File: src/rtl/npp_arb_pkg.sv
// Shared constants and state encoding for the NPP VC egress arbiter.
package npp_arb_pkg;

    localparam int FLIT_W = 182;
    localparam int NUM_VC = 8;
    localparam int VC_W   = 3;
    localparam int CRED_W = 4;

    typedef enum logic [1:0] {
        IDLE = 2'd0,
        LOAD = 2'd1,
        RUN  = 2'd2
    } arb_state_e;

endpackage

File: src/rtl/npp_vc_credit_ctr.sv
// One per-VC credit counter: clear, load to the NoC allowance, +1 on return,
// -1 on accept, saturating at INIT_CREDITS with a sticky overflow flag.
module npp_vc_credit_ctr
    import npp_arb_pkg::*;
#(
    parameter int INIT_CREDITS = 8
) (
    input  logic              clk,
    input  logic              rst,
    input  logic              clr,
    input  logic              load,
    input  logic              inc,
    input  logic              dec,
    output logic [CRED_W-1:0] count,
    output logic              ovf
);

    localparam logic [CRED_W-1:0] MAX_CRED = CRED_W'(INIT_CREDITS);

    // Counter update; accept and return in the same cycle cancel out.
    always_ff @(posedge clk) begin
        if (rst) begin
            count <= '0;
            ovf   <= 1'b0;
        end else if (clr) begin
            count <= '0;
        end else if (load) begin
            count <= MAX_CRED;
        end else if (inc && !dec) begin
            if (count >= MAX_CRED) begin
                ovf <= 1'b1;
            end else begin
                count <= count + 1'b1;
            end
        end else if (dec && !inc && (count != '0)) begin
            count <= count - 1'b1;
        end
    end

endmodule

File: src/rtl/npp_vc_egress_arbiter.sv
// NPP VC egress arbiter: round-robin with wormhole lock over N_REQ requesters,
// credit-gated per target VC, one registered flit per cycle to the NoC.
// Optional build macro NPP_ARB_STATS_EN adds stat_flits / stat_stall counters.
//
//   state | meaning
//   ------+-----------------------------------------------------------
//   IDLE  | credits zero, no grants; wait for npp_credit_rdy
//   LOAD  | one cycle, every VC counter loaded with INIT_CREDITS
//   RUN   | arbitration active; credit_rdy low returns to IDLE
module npp_vc_egress_arbiter
    import npp_arb_pkg::*;
#(
    parameter int N_REQ        = 4,
    parameter int INIT_CREDITS = 8
) (
    input  logic                      clk,
    input  logic                      rst,
    input  logic [N_REQ-1:0]          req_valid,
    input  logic [N_REQ*FLIT_W-1:0]   req_flit,
    input  logic [N_REQ*VC_W-1:0]     req_vc,
    input  logic [N_REQ-1:0]          req_last,
    output logic [N_REQ-1:0]          req_ready,
    output logic [FLIT_W-1:0]         npp_flit,
    output logic [NUM_VC-1:0]         npp_valid,
    input  logic [NUM_VC-1:0]         npp_credit_return,
    input  logic                      npp_credit_rdy,
    output logic                      credit_ovf
`ifdef NPP_ARB_STATS_EN
    ,
    output logic [31:0]               stat_flits,
    output logic [31:0]               stat_stall
`endif
);

    localparam int IDX_W = (N_REQ > 1) ? $clog2(N_REQ) : 1;

    arb_state_e          state;
    logic [CRED_W-1:0]   credit [NUM_VC];
    logic [NUM_VC-1:0]   vc_ovf;
    logic [VC_W-1:0]     vc_a [N_REQ];
    logic [N_REQ-1:0]    eligible;
    logic                locked;
    logic [IDX_W-1:0]    lock_idx;
    logic [IDX_W-1:0]    rr_ptr;
    logic [IDX_W-1:0]    cand;
    logic                grant_valid;
    logic [IDX_W-1:0]    grant_idx;
    logic                accept;
    logic [VC_W-1:0]     acc_vc;
    logic                acc_last;
    logic                drop;
    logic                ctr_clr;
    logic [NUM_VC-1:0]   ctr_inc;
    logic [NUM_VC-1:0]   ctr_dec;

    // A requester can be granted only if its target VC still holds a credit.
    always_comb begin
        for (int i = 0; i < N_REQ; i++) begin
            vc_a[i]     = req_vc[i*VC_W +: VC_W];
            eligible[i] = req_valid[i] && (credit[vc_a[i]] != '0);
        end
    end

    // Locked requester keeps the port (stalling if out of credit); otherwise
    // search round-robin starting at rr_ptr.
    always_comb begin
        grant_valid = 1'b0;
        grant_idx   = '0;
        cand        = '0;
        if (locked) begin
            grant_valid = eligible[lock_idx];
            grant_idx   = lock_idx;
        end else begin
            for (int k = 0; k < N_REQ; k++) begin
                cand = IDX_W'((int'(rr_ptr) + k) % N_REQ);
                if (!grant_valid && eligible[cand]) begin
                    grant_valid = 1'b1;
                    grant_idx   = cand;
                end
            end
        end
    end

    // Combinational one-hot ready, only while running.
    always_comb begin
        req_ready = '0;
        if ((state == RUN) && grant_valid) begin
            req_ready[grant_idx] = 1'b1;
        end
    end

    assign accept   = |req_ready;
    assign acc_vc   = vc_a[grant_idx];
    assign acc_last = req_last[grant_idx];
    assign drop     = (state == RUN) && !npp_credit_rdy;
    assign ctr_clr  = (state == IDLE) || drop;

    // Per-VC counter controls; returns only count while running.
    always_comb begin
        for (int v = 0; v < NUM_VC; v++) begin
            ctr_inc[v] = (state == RUN) && npp_credit_return[v];
            ctr_dec[v] = accept && (acc_vc == VC_W'(v));
        end
    end

    for (genvar v = 0; v < NUM_VC; v++) begin : g_ctr
        npp_vc_credit_ctr #(
            .INIT_CREDITS (INIT_CREDITS)
        ) u_ctr (
            .clk   (clk),
            .rst   (rst),
            .clr   (ctr_clr),
            .load  (state == LOAD),
            .inc   (ctr_inc[v]),
            .dec   (ctr_dec[v]),
            .count (credit[v]),
            .ovf   (vc_ovf[v])
        );
    end

    assign credit_ovf = |vc_ovf;

    // Credit bring-up / tear-down sequencing.
    always_ff @(posedge clk) begin
        if (rst) begin
            state <= IDLE;
        end else begin
            case (state)
                IDLE:    if (npp_credit_rdy) state <= LOAD;
                LOAD:    state <= RUN;
                RUN:     if (!npp_credit_rdy) state <= IDLE;
                default: state <= IDLE;
            endcase
        end
    end

    // Wormhole lock and round-robin pointer; the pointer only moves on a
    // packet boundary so a multi-flit packet does not skip a turn.
    always_ff @(posedge clk) begin
        if (rst) begin
            locked   <= 1'b0;
            lock_idx <= '0;
            rr_ptr   <= '0;
        end else begin
            if (accept) begin
                if (acc_last) begin
                    locked <= 1'b0;
                    rr_ptr <= (grant_idx == IDX_W'(N_REQ - 1)) ? '0 : grant_idx + 1'b1;
                end else begin
                    locked   <= 1'b1;
                    lock_idx <= grant_idx;
                end
            end
            if (drop) begin
                locked <= 1'b0;
            end
        end
    end

    // Registered egress: accepted flit appears the following cycle.
    always_ff @(posedge clk) begin
        if (rst) begin
            npp_valid <= '0;
            npp_flit  <= '0;
        end else if (accept) begin
            npp_valid <= NUM_VC'(1) << acc_vc;
            npp_flit  <= req_flit[grant_idx*FLIT_W +: FLIT_W];
        end else begin
            npp_valid <= '0;
        end
    end

`ifdef NPP_ARB_STATS_EN
    // Accepted-flit and stalled-cycle counters, free-running with wrap.
    always_ff @(posedge clk) begin
        if (rst) begin
            stat_flits <= '0;
            stat_stall <= '0;
        end else begin
            if (accept) begin
                stat_flits <= stat_flits + 32'd1;
            end
            if ((state == RUN) && (|req_valid) && !accept) begin
                stat_stall <= stat_stall + 32'd1;
            end
        end
    end
`endif

endmodule

File: config.mk
export PLATFORM = ihp-sg13g2
export DESIGN_NAME = npp_vc_egress_arbiter
export DESIGN_NICKNAME = d
export VERILOG_FILES = /design/src/rtl/npp_arb_pkg.sv /design/src/rtl/npp_vc_credit_ctr.sv /design/src/rtl/npp_vc_egress_arbiter.sv
export SDC_FILE = /design/constraint.sdc
export NUM_CORES = 1
export LEC_CHECK = 0
export BUFFER_PORTS_ARGS = -buffer_cell sg13g2_buf_2
export CORE_AREA = 20 20 302 305
export DETAILED_ROUTE_END_ITERATION = 8
export DIE_AREA = 0 0 322 325
export PLACE_DENSITY = 0.69
export SYNTH_ARGS = -nofsm -noshare
export SYNTH_HDL_FRONTEND = slang
export SYNTH_HIERARCHICAL = 1
export SYNTH_SLANG_ARGS = --single-unit
File: constraint.sdc
create_clock -name clk -period 4.5 [get_ports clk]
set_input_delay 0.45 -clock clk [delete_from_list [all_inputs] [get_ports clk]]
set_output_delay 0.45 -clock clk [all_outputs]
set_load 0.01 [all_outputs]
Word-level counts from Yosys, hierarchy flattened

Index checks and enable logic that the tools add are counted.

Register bits after elaboration: 237
Input bits: 759
Output and inout port bits: 195
Word-level logic and storage cells: 324

Add/sub/neg operators: 20
Multiply operators: 1
Magnitude comparators: 20
Equality and inequality tests: 28
Shift operators: 2
Mux-type cells: 80
Bitwise logic cells: 9
Reduce and logical (&&, ||, !) cells: 134

Operators by type and width:

| kind                  | number |
|---|---|
| $shiftx A728 B11 Y182 | 1 |
| $mux W4               | 41 |
| $logic_and A1 B1 Y1   | 50 |
| $bmux W4 S3           | 4 |
| $ge A4 B4 Y1 const B  | 12 |
| $reduce_bool A4 Y1    | 12 |
| $reduce_and A2 Y1     | 19 |
| $add A4 B1 Y4 const B | 8 |
| $reduce_and A4 Y1     | 8 |
| $sub A4 B1 Y4 const B | 8 |
| $reduce_bool A3 Y1    | 8 |
| $ne A3 B3 Y1 const B  | 7 |
| $logic_not A1 Y1      | 20 |
| $ne A2 B2 Y1 const B  | 10 |
| $lt A2 B3 Y1 const B  | 6 |
| $mux W1               | 16 |
| $mux W2               | 8 |
| $not A3 Y4            | 4 |
| $reduce_bool A2 Y1    | 8 |
| $bmux W1 S2           | 6 |
| $eq A3 B3 Y1 const B  | 4 |
| $mul A2 B7 Y9 const B | 1 |
| $reduce_or A8 Y1      | 1 |
| $shl A1 B3 Y8 const A | 1 |
| 21 further kinds      | 31 |

Longest topological paths before layout

Word-level depth: 34
Depth in mapped cells: 19
Mapped depth without buffers: 13

Hierarchy

The synthesis kept the hierarchy.

Modules (own cells, without submodules):

| module                | times used | cells an instance | area each (um^2) | sequential area each (um^2) |
|---|---|---|---|---|
| npp_vc_egress_arbiter | 1          | 1239              | 25998.3          | 9650.8 |
| npp_vc_credit_ctr     | 8          | 44                | 640.4            | 244.9 |

Worst setup path after synthesis

OpenSTA, ideal clock, no wires.

Path kind: input-to-reg
Start point: input req_vc[6]
End point: register g_ctr[0].u_ctr.count[2]
Setup time: 127 ps
Arrival time: 2493 ps
Required time: 4373 ps
Path slack: 1880 ps
Stages: 18
Buffers on the path: 5
Cell sequence: inv_2 > mux2_1 > a221oi_1 > buf_8 > and2_1 > buf_8 > a221oi_1 > o21ai_1 > nand2_2 > buf_8 > buf_8 > mux4_1 > buf_4 > nor4_2 > nor2b_2 > a22oi_1 > a221oi_1 > a21oi_1

Longest elaborated chain between the ends: 33
Elaborated cells between the ends (all ways): 57
Classes of those cells: order compare: 2; eq/ne: 1; mux: 33; bitwise: 2; reduce/logical: 19

Ends and longest elaborated chain:

| element                                                      | RTL line                                         | text |
|---|---|---|
| start: declaration                                           | npp_vc_egress_arbiter.sv:20                      | `input logic [N_REQ*VC_W-1:0] req_vc,` |
| $not A3 Y4 (not written as such)                             | npp_vc_egress_arbiter.sv:60                      | `eligible[i] = req_valid[i] && (credit[vc_a[i]] != '0);` |
| $bmux W4 S3                                                  | npp_vc_egress_arbiter.sv:60                      |  |
| $mux W4 (not written as such) (2 in series)                  | npp_vc_egress_arbiter.sv:60                      |  |
| $reduce_bool A4 Y1                                           | npp_vc_egress_arbiter.sv:60                      |  |
| $logic_and A1 B1 Y1                                          | npp_vc_egress_arbiter.sv:60                      |  |
| $bmux W1 S2                                                  | npp_vc_egress_arbiter.sv:76                      | `if (!grant_valid && eligible[cand]) begin` |
| $mux W1 (not written as such)                                | npp_vc_egress_arbiter.sv:76                      |  |
| $mux W1                                                      | npp_vc_egress_arbiter.sv:76                      |  |
| [17 not listed]                                              | --                                               |  |
| $mux W4                                                      | npp_vc_egress_arbiter.sv:87                      | `if ((state == RUN) && grant_valid) begin` |
| $reduce_or A4 Y1                                             | npp_vc_egress_arbiter.sv:92                      | `assign accept = \|req_ready;` |
| $logic_and A1 B1 Y1 (*)                                      | npp_vc_egress_arbiter.sv:102                     | `ctr_dec[v] = accept && (acc_vc == VC_W'(v));` |
| named net ctr_dec[0]                                         | npp_vc_egress_arbiter.sv:54                      | `logic [NUM_VC-1:0] ctr_dec;` |
| $logic_not A1 Y1 or $logic_and A1 B1 Y1 (tied branches)      | npp_vc_credit_ctr.sv:29, npp_vc_credit_ctr.sv:35 |  |
| $logic_and A1 B1 Y1 (on tied branches)                       | npp_vc_credit_ctr.sv:29, npp_vc_credit_ctr.sv:35 |  |
| $ne A2 B2 Y1 (no line) or $reduce_bool A2 Y1 (tied branches) | --                                               |  |
| $reduce_and A2 Y1 (no line)                                  | --                                               |  |
| end signal: assignment                                       | npp_vc_credit_ctr.sv:33                          | `count <= count + 1'b1;` |
| end signal: assignment                                       | npp_vc_credit_ctr.sv:36                          | `count <= count - 1'b1;` |
| end: declaration                                             | npp_vc_credit_ctr.sv:14                          | `output logic [CRED_W-1:0] count,` |

The timed path passes the listed nets; every way through them passes the cells marked *. The select of a mux whose other input is x is not followed.
A chain may end at the register's enable or synchronous reset.

Worst setup path in the final report

Start point: register g_ctr[6].u_ctr.count[3]
End point: register g_ctr[2].u_ctr.count[2]

Longest elaborated chain between the ends: 32
Elaborated cells between the ends (all ways): 71
Classes of those cells: order compare: 2; eq/ne: 2; mux: 42; bitwise: 1; reduce/logical: 24

Ends and longest elaborated chain:

| element                                                      | RTL line                                         | text |
|---|---|---|
| start: declaration                                           | npp_vc_credit_ctr.sv:14                          |  |
| start signal: assignment                                     | npp_vc_credit_ctr.sv:33                          |  |
| start signal: assignment                                     | npp_vc_credit_ctr.sv:36                          |  |
| $bmux W4 S3                                                  | npp_vc_egress_arbiter.sv:60                      |  |
| $mux W4 (not written as such) (2 in series)                  | npp_vc_egress_arbiter.sv:60                      |  |
| $reduce_bool A4 Y1                                           | npp_vc_egress_arbiter.sv:60                      |  |
| $logic_and A1 B1 Y1                                          | npp_vc_egress_arbiter.sv:60                      |  |
| $bmux W1 S2                                                  | npp_vc_egress_arbiter.sv:76                      |  |
| $mux W1 (not written as such)                                | npp_vc_egress_arbiter.sv:76                      |  |
| $mux W1                                                      | npp_vc_egress_arbiter.sv:76                      |  |
| $mux W1                                                      | npp_vc_egress_arbiter.sv:70                      | `if (locked) begin` |
| [16 not listed]                                              | --                                               |  |
| $mux W4                                                      | npp_vc_egress_arbiter.sv:87                      |  |
| $reduce_or A4 Y1                                             | npp_vc_egress_arbiter.sv:92                      |  |
| $logic_and A1 B1 Y1 (*)                                      | npp_vc_egress_arbiter.sv:102                     |  |
| named net ctr_dec[2]                                         | npp_vc_egress_arbiter.sv:54                      |  |
| $logic_not A1 Y1 or $logic_and A1 B1 Y1 (tied branches)      | npp_vc_credit_ctr.sv:29, npp_vc_credit_ctr.sv:35 |  |
| $logic_and A1 B1 Y1 (on tied branches)                       | npp_vc_credit_ctr.sv:29, npp_vc_credit_ctr.sv:35 |  |
| $ne A2 B2 Y1 (no line) or $reduce_bool A2 Y1 (tied branches) | --                                               |  |
| $reduce_and A2 Y1 (no line)                                  | --                                               |  |
| end signal: assignment                                       | npp_vc_credit_ctr.sv:33                          |  |
| end signal: assignment                                       | npp_vc_credit_ctr.sv:36                          |  |
| end: declaration                                             | npp_vc_credit_ctr.sv:14                          |  |

Marks and branches as above.

==> reports/qor.tcl <==
set qor(tritoncts_clock_tree) {done}
set qor(die_height_um) 325
set qor(final.period_utilization) 0.741
set qor(layout.area.seq_um2) 11600
set qor(clock_skew_ns) 0.00808
set qor(cts_max_level) 3
set qor(detailroute.via_count) 18118
set qor(maxCapViolCount) 0
set qor(die_area_um2) 105000
set qor(globalRouteTotalUtil) 0.151
set qor(layout_common_cells) {960 x sg13g2_buf_2, 237 x sg13g2_dfrbpq_1, 237 x sg13g2_tiehi}
set qor(final-setup-viol-count) 0
set qor(ys_dominant_reg_cell) {sg13g2_dfrbpq_1}
set qor(antenna_violations_before_repair) 9
set qor(synth.cell_area_um2) 31100
set qor(tightestPinTransition_ns) 0.533
set qor(initial_utilization) 0.395
set qor(worst_setup_path_startpoint) {g_ctr[6].u_ctr/count[3]}
set qor(first_global_vias) 17483
set qor(hold_start) {npp_flit[86]}
set qor(power.leakage_nw) 2580
set qor(status) {complete, but fails checks}
set qor(fanout_violations) 1
set qor(synth.yosys.warnings) 11
set qor(die-width_um) 322
set qor(reg2reg_setup_slack_ns) 1.17
set qor(worstSkewPairLatency_ns) 0.27
set qor(portBuffers) 953
set qor(floorplan.io_pins) 954
set qor(finalMaxSlewViolations) 0
set qor(drt_iter0_drc) 1503
set qor(global_route.overflow_total) 0
set qor(floorplan_core_area_um2) 78800
set qor(cts.reportedPaths.clkPinSlew_ns) 0.03
set qor(critical_path_class) {flop to flop}
set qor(total_routed_wirelength_um) 129000
set qor(gp_congestion) 0.676
set qor(drc) 0
set qor(hold_fails_final_rpt) 0
set qor(hold_bufs_inserted_after_cts) 0
set qor(worstRegToRegCells) 14
set qor(pwr_density_cell_nw_per_um2) 136
set qor(pin_count_of_the_biggest_net_entering_global_routing) 9
set qor(final_layout_size_suffix_gt1_frac) 0.370
set qor(layout_commonest_cell) {sg13g2_buf_2}
set qor(worst_path_largest_cell_delay_ns) 0.39
set qor(maxSlewHeadroom) 0.787
set qor(post_cts.resized_instances) 0
set qor(ys_seq_elements) 237
set qor(tap-cell-count) 0
set qor(critical_path_required_ns) 4.64
set qor(first_pass_grt_wire_length_um) 169000
set qor(synthDistinctLibCells) 38
set qor(critical-path-slowest-cell) {sg13g2_mux4_1}
set qor(setup-tns-final_ns) 0
set qor(vias_per_cell) 6.33
set qor(final_critical_path_required_period_ns) 3.33
set qor(clock_tree.root_cell) {sg13g2_buf_16}
set qor(detailed_place.area_um2) 40300
set qor(critPathLaunchType) {flop}
set qor(place_hpwl_um) 114000
set qor(ant_nets) 0
set qor(worst-path-max-fanout) 8
set qor(multiInputGateArea_um2) 15800
set qor(timing.critical_path.cells) {or4_1, mux2_1, a221oi_1, a21oi_1, o21ai_1, a21o_1, nand2_2, buf_1, mux4_1, nor4_2, nor2b_2, a22oi_1, a221oi_1, a21oi_1}
set qor(cts-buffers-inserted) 39
set qor(finish.instance_area_um2) 42200
set qor(crit_path_end_kind) {flop}
set qor(std_cell_rows) 74
set qor(synthCells) 1591
set qor(fmax_mhz) 300
set qor(clock-sinks) 237
set qor(hold_class) {flop to flop}
set qor(rr_startpoint) {g_ctr[6].u_ctr/count[3]}
set qor(wl_per_cell_um) 45.0
set qor(critical_path_arrival_ns) 3.47
set qor(unrepaired_setup_endpoints_after_global_routing) {false}
set qor(average_cell_area_after_synthesis_um2) 19.6
set qor(firstDrtPassIters) 5
set qor(area_growth_pct) 35.6
set qor(critical_path.endpoint) {g_ctr[2].u_ctr/count[2]}
set qor(ys_seq_area_frac) 0.373
set qor(fill_cells) 4353
set qor(r2r-end) {g_ctr[2].u_ctr/count[2]}
set qor(post_cts.repair.setup_buffers) 0
set qor(finalNetCount) 3610
set qor(ir_drop_v) 0.00289
set qor(violated_checks) {fanout limit}
set qor(clk_path_buf_depth) 3
-- state kept, by name, summed over array words and instances, names as in the netlist --
signal / count
npp_valid: 8
g_ctr.u_ctr/count: 32
npp_flit: 182
lock_idx: 2
g_ctr.u_ctr/ovf: 8
locked: 1
state: 2
rr_ptr: 2
-- per-stage QoR --
step	cells	setup slack, ns	power [mW]	util	hold slack, ns
after global placement	2810	1.18	3.67	0.511	0.273
after floorplan	1819	1.88	3.39	-	0.266
after detailed placement	2810	1.09	3.68	0.511	0.277
after global routing	2859	0.887	5.85	0.535	0.294
after CTS	2852	1.18	5.72	0.535	0.284
final	2860	1.17	5.73	0.535	0.285
-- worst max-delay path, delay by kind of cell (launching register included) --
kind	cells	cell delay [ns]
simple gates	4	1.01
mux	2	0.54
buf+inv	1	0.26
compound gates	7	1.17
flops	1	0.23
-- worst min-delay path by stage --
| stage | to | cells after the start |
|---|---|---|
| 2_1_floorplan | g_ctr[1].u_ctr/ovf | 2 |
| 3_3_place_gp | npp_flit[72] | 2 |
| 3_5_place_dp | npp_flit[86] | 2 |
| 4_1_cts | npp_flit[86] | 2 |
| 5_1_grt | npp_flit[110] | 2 |
| 6_report | npp_flit[86] | 2 |
-- power by group --
| group | switching (mW) | internal [mW] |
|---|---|---|
| clock network | 0.709 | 1.34 |
| logic | 0.337 | 0.445 |
| registers | 0.00833 | 2.88 |
-- synthesized netlist by cell type (3+ instances only) --
master / number / area share
sg13g2_mux2_1: 11 / 0.0064
sg13g2_buf_4: 31 / 0.014
sg13g2_or2_1: 3 / 0.00087
sg13g2_nor2b_1: 19 / 0.0055
sg13g2_nand2_1: 80 / 0.019
sg13g2_nor4_1: 15 / 0.0052
sg13g2_and2_1: 162 / 0.047
sg13g2_nand2b_1: 30 / 0.0087
sg13g2_buf_8: 48 / 0.036
sg13g2_inv_1: 223 / 0.039
sg13g2_o21ai_1: 84 / 0.024
sg13g2_nor4_2: 16 / 0.011
sg13g2_mux4_1: 192 / 0.24
sg13g2_a22oi_1: 21 / 0.0073
sg13g2_or3_1: 8 / 0.0033
sg13g2_nor3_1: 30 / 0.0087
sg13g2_buf_2: 29 / 0.0085
sg13g2_buf_16: 11 / 0.016
sg13g2_dfrbpq_1: 237 / 0.37
sg13g2_a21o_1: 151 / 0.062
sg13g2_a221oi_1: 47 / 0.022
sg13g2_buf_1: 9 / 0.0021
sg13g2_nand2_2: 3 / 0.0010
sg13g2_inv_2: 3 / 0.00070
sg13g2_a21oi_1: 28 / 0.0082
sg13g2_and3_1: 3 / 0.0012
sg13g2_nor2_1: 36 / 0.0084
sg13g2_or4_1: 16 / 0.0075
sg13g2_tiehi: 9 / 0.0021
sg13g2_nor2b_2: 16 / 0.0065
sg13g2_nand3b_1: 9 / 0.0037
-- layer usage --
layer	share of wire	wire, um	vias to the layer above	GRT usage
Metal3	0.46	58800	873	0.245
Metal4	0.068	8710	26	0.0145
Metal2	0.47	60700	8840	0.356
Metal5	0.0039	507	-	0.00144
Metal1	-	-	8379	-
-- cells by family (layout without fill, tap and decap cells) --
family | Yosys count | count (layout) | synth area share
and+or+nand+nor | 453 | 453 | 0.141
other | 9 | 245 | 0.00210
muxes | 205 | 205 | 0.243
buffers and inverters | 354 | 1387 | 0.117
DFF | 237 | 237 | 0.373
AOI/OAI and AO/OA | 333 | 333 | 0.124
-- layout make-up --
cell class	count	area share
Multi-Input combinational cell	991	0.374
Antenna cell	8	0.00103
Timing Repair Buffer	1119	0.235
Inverter	226	0.0293
Sequential cell	237	0.275
Clock buffer	42	0.0446
Tie cell	237	0.0408
(Power assumes the default switching activity.)
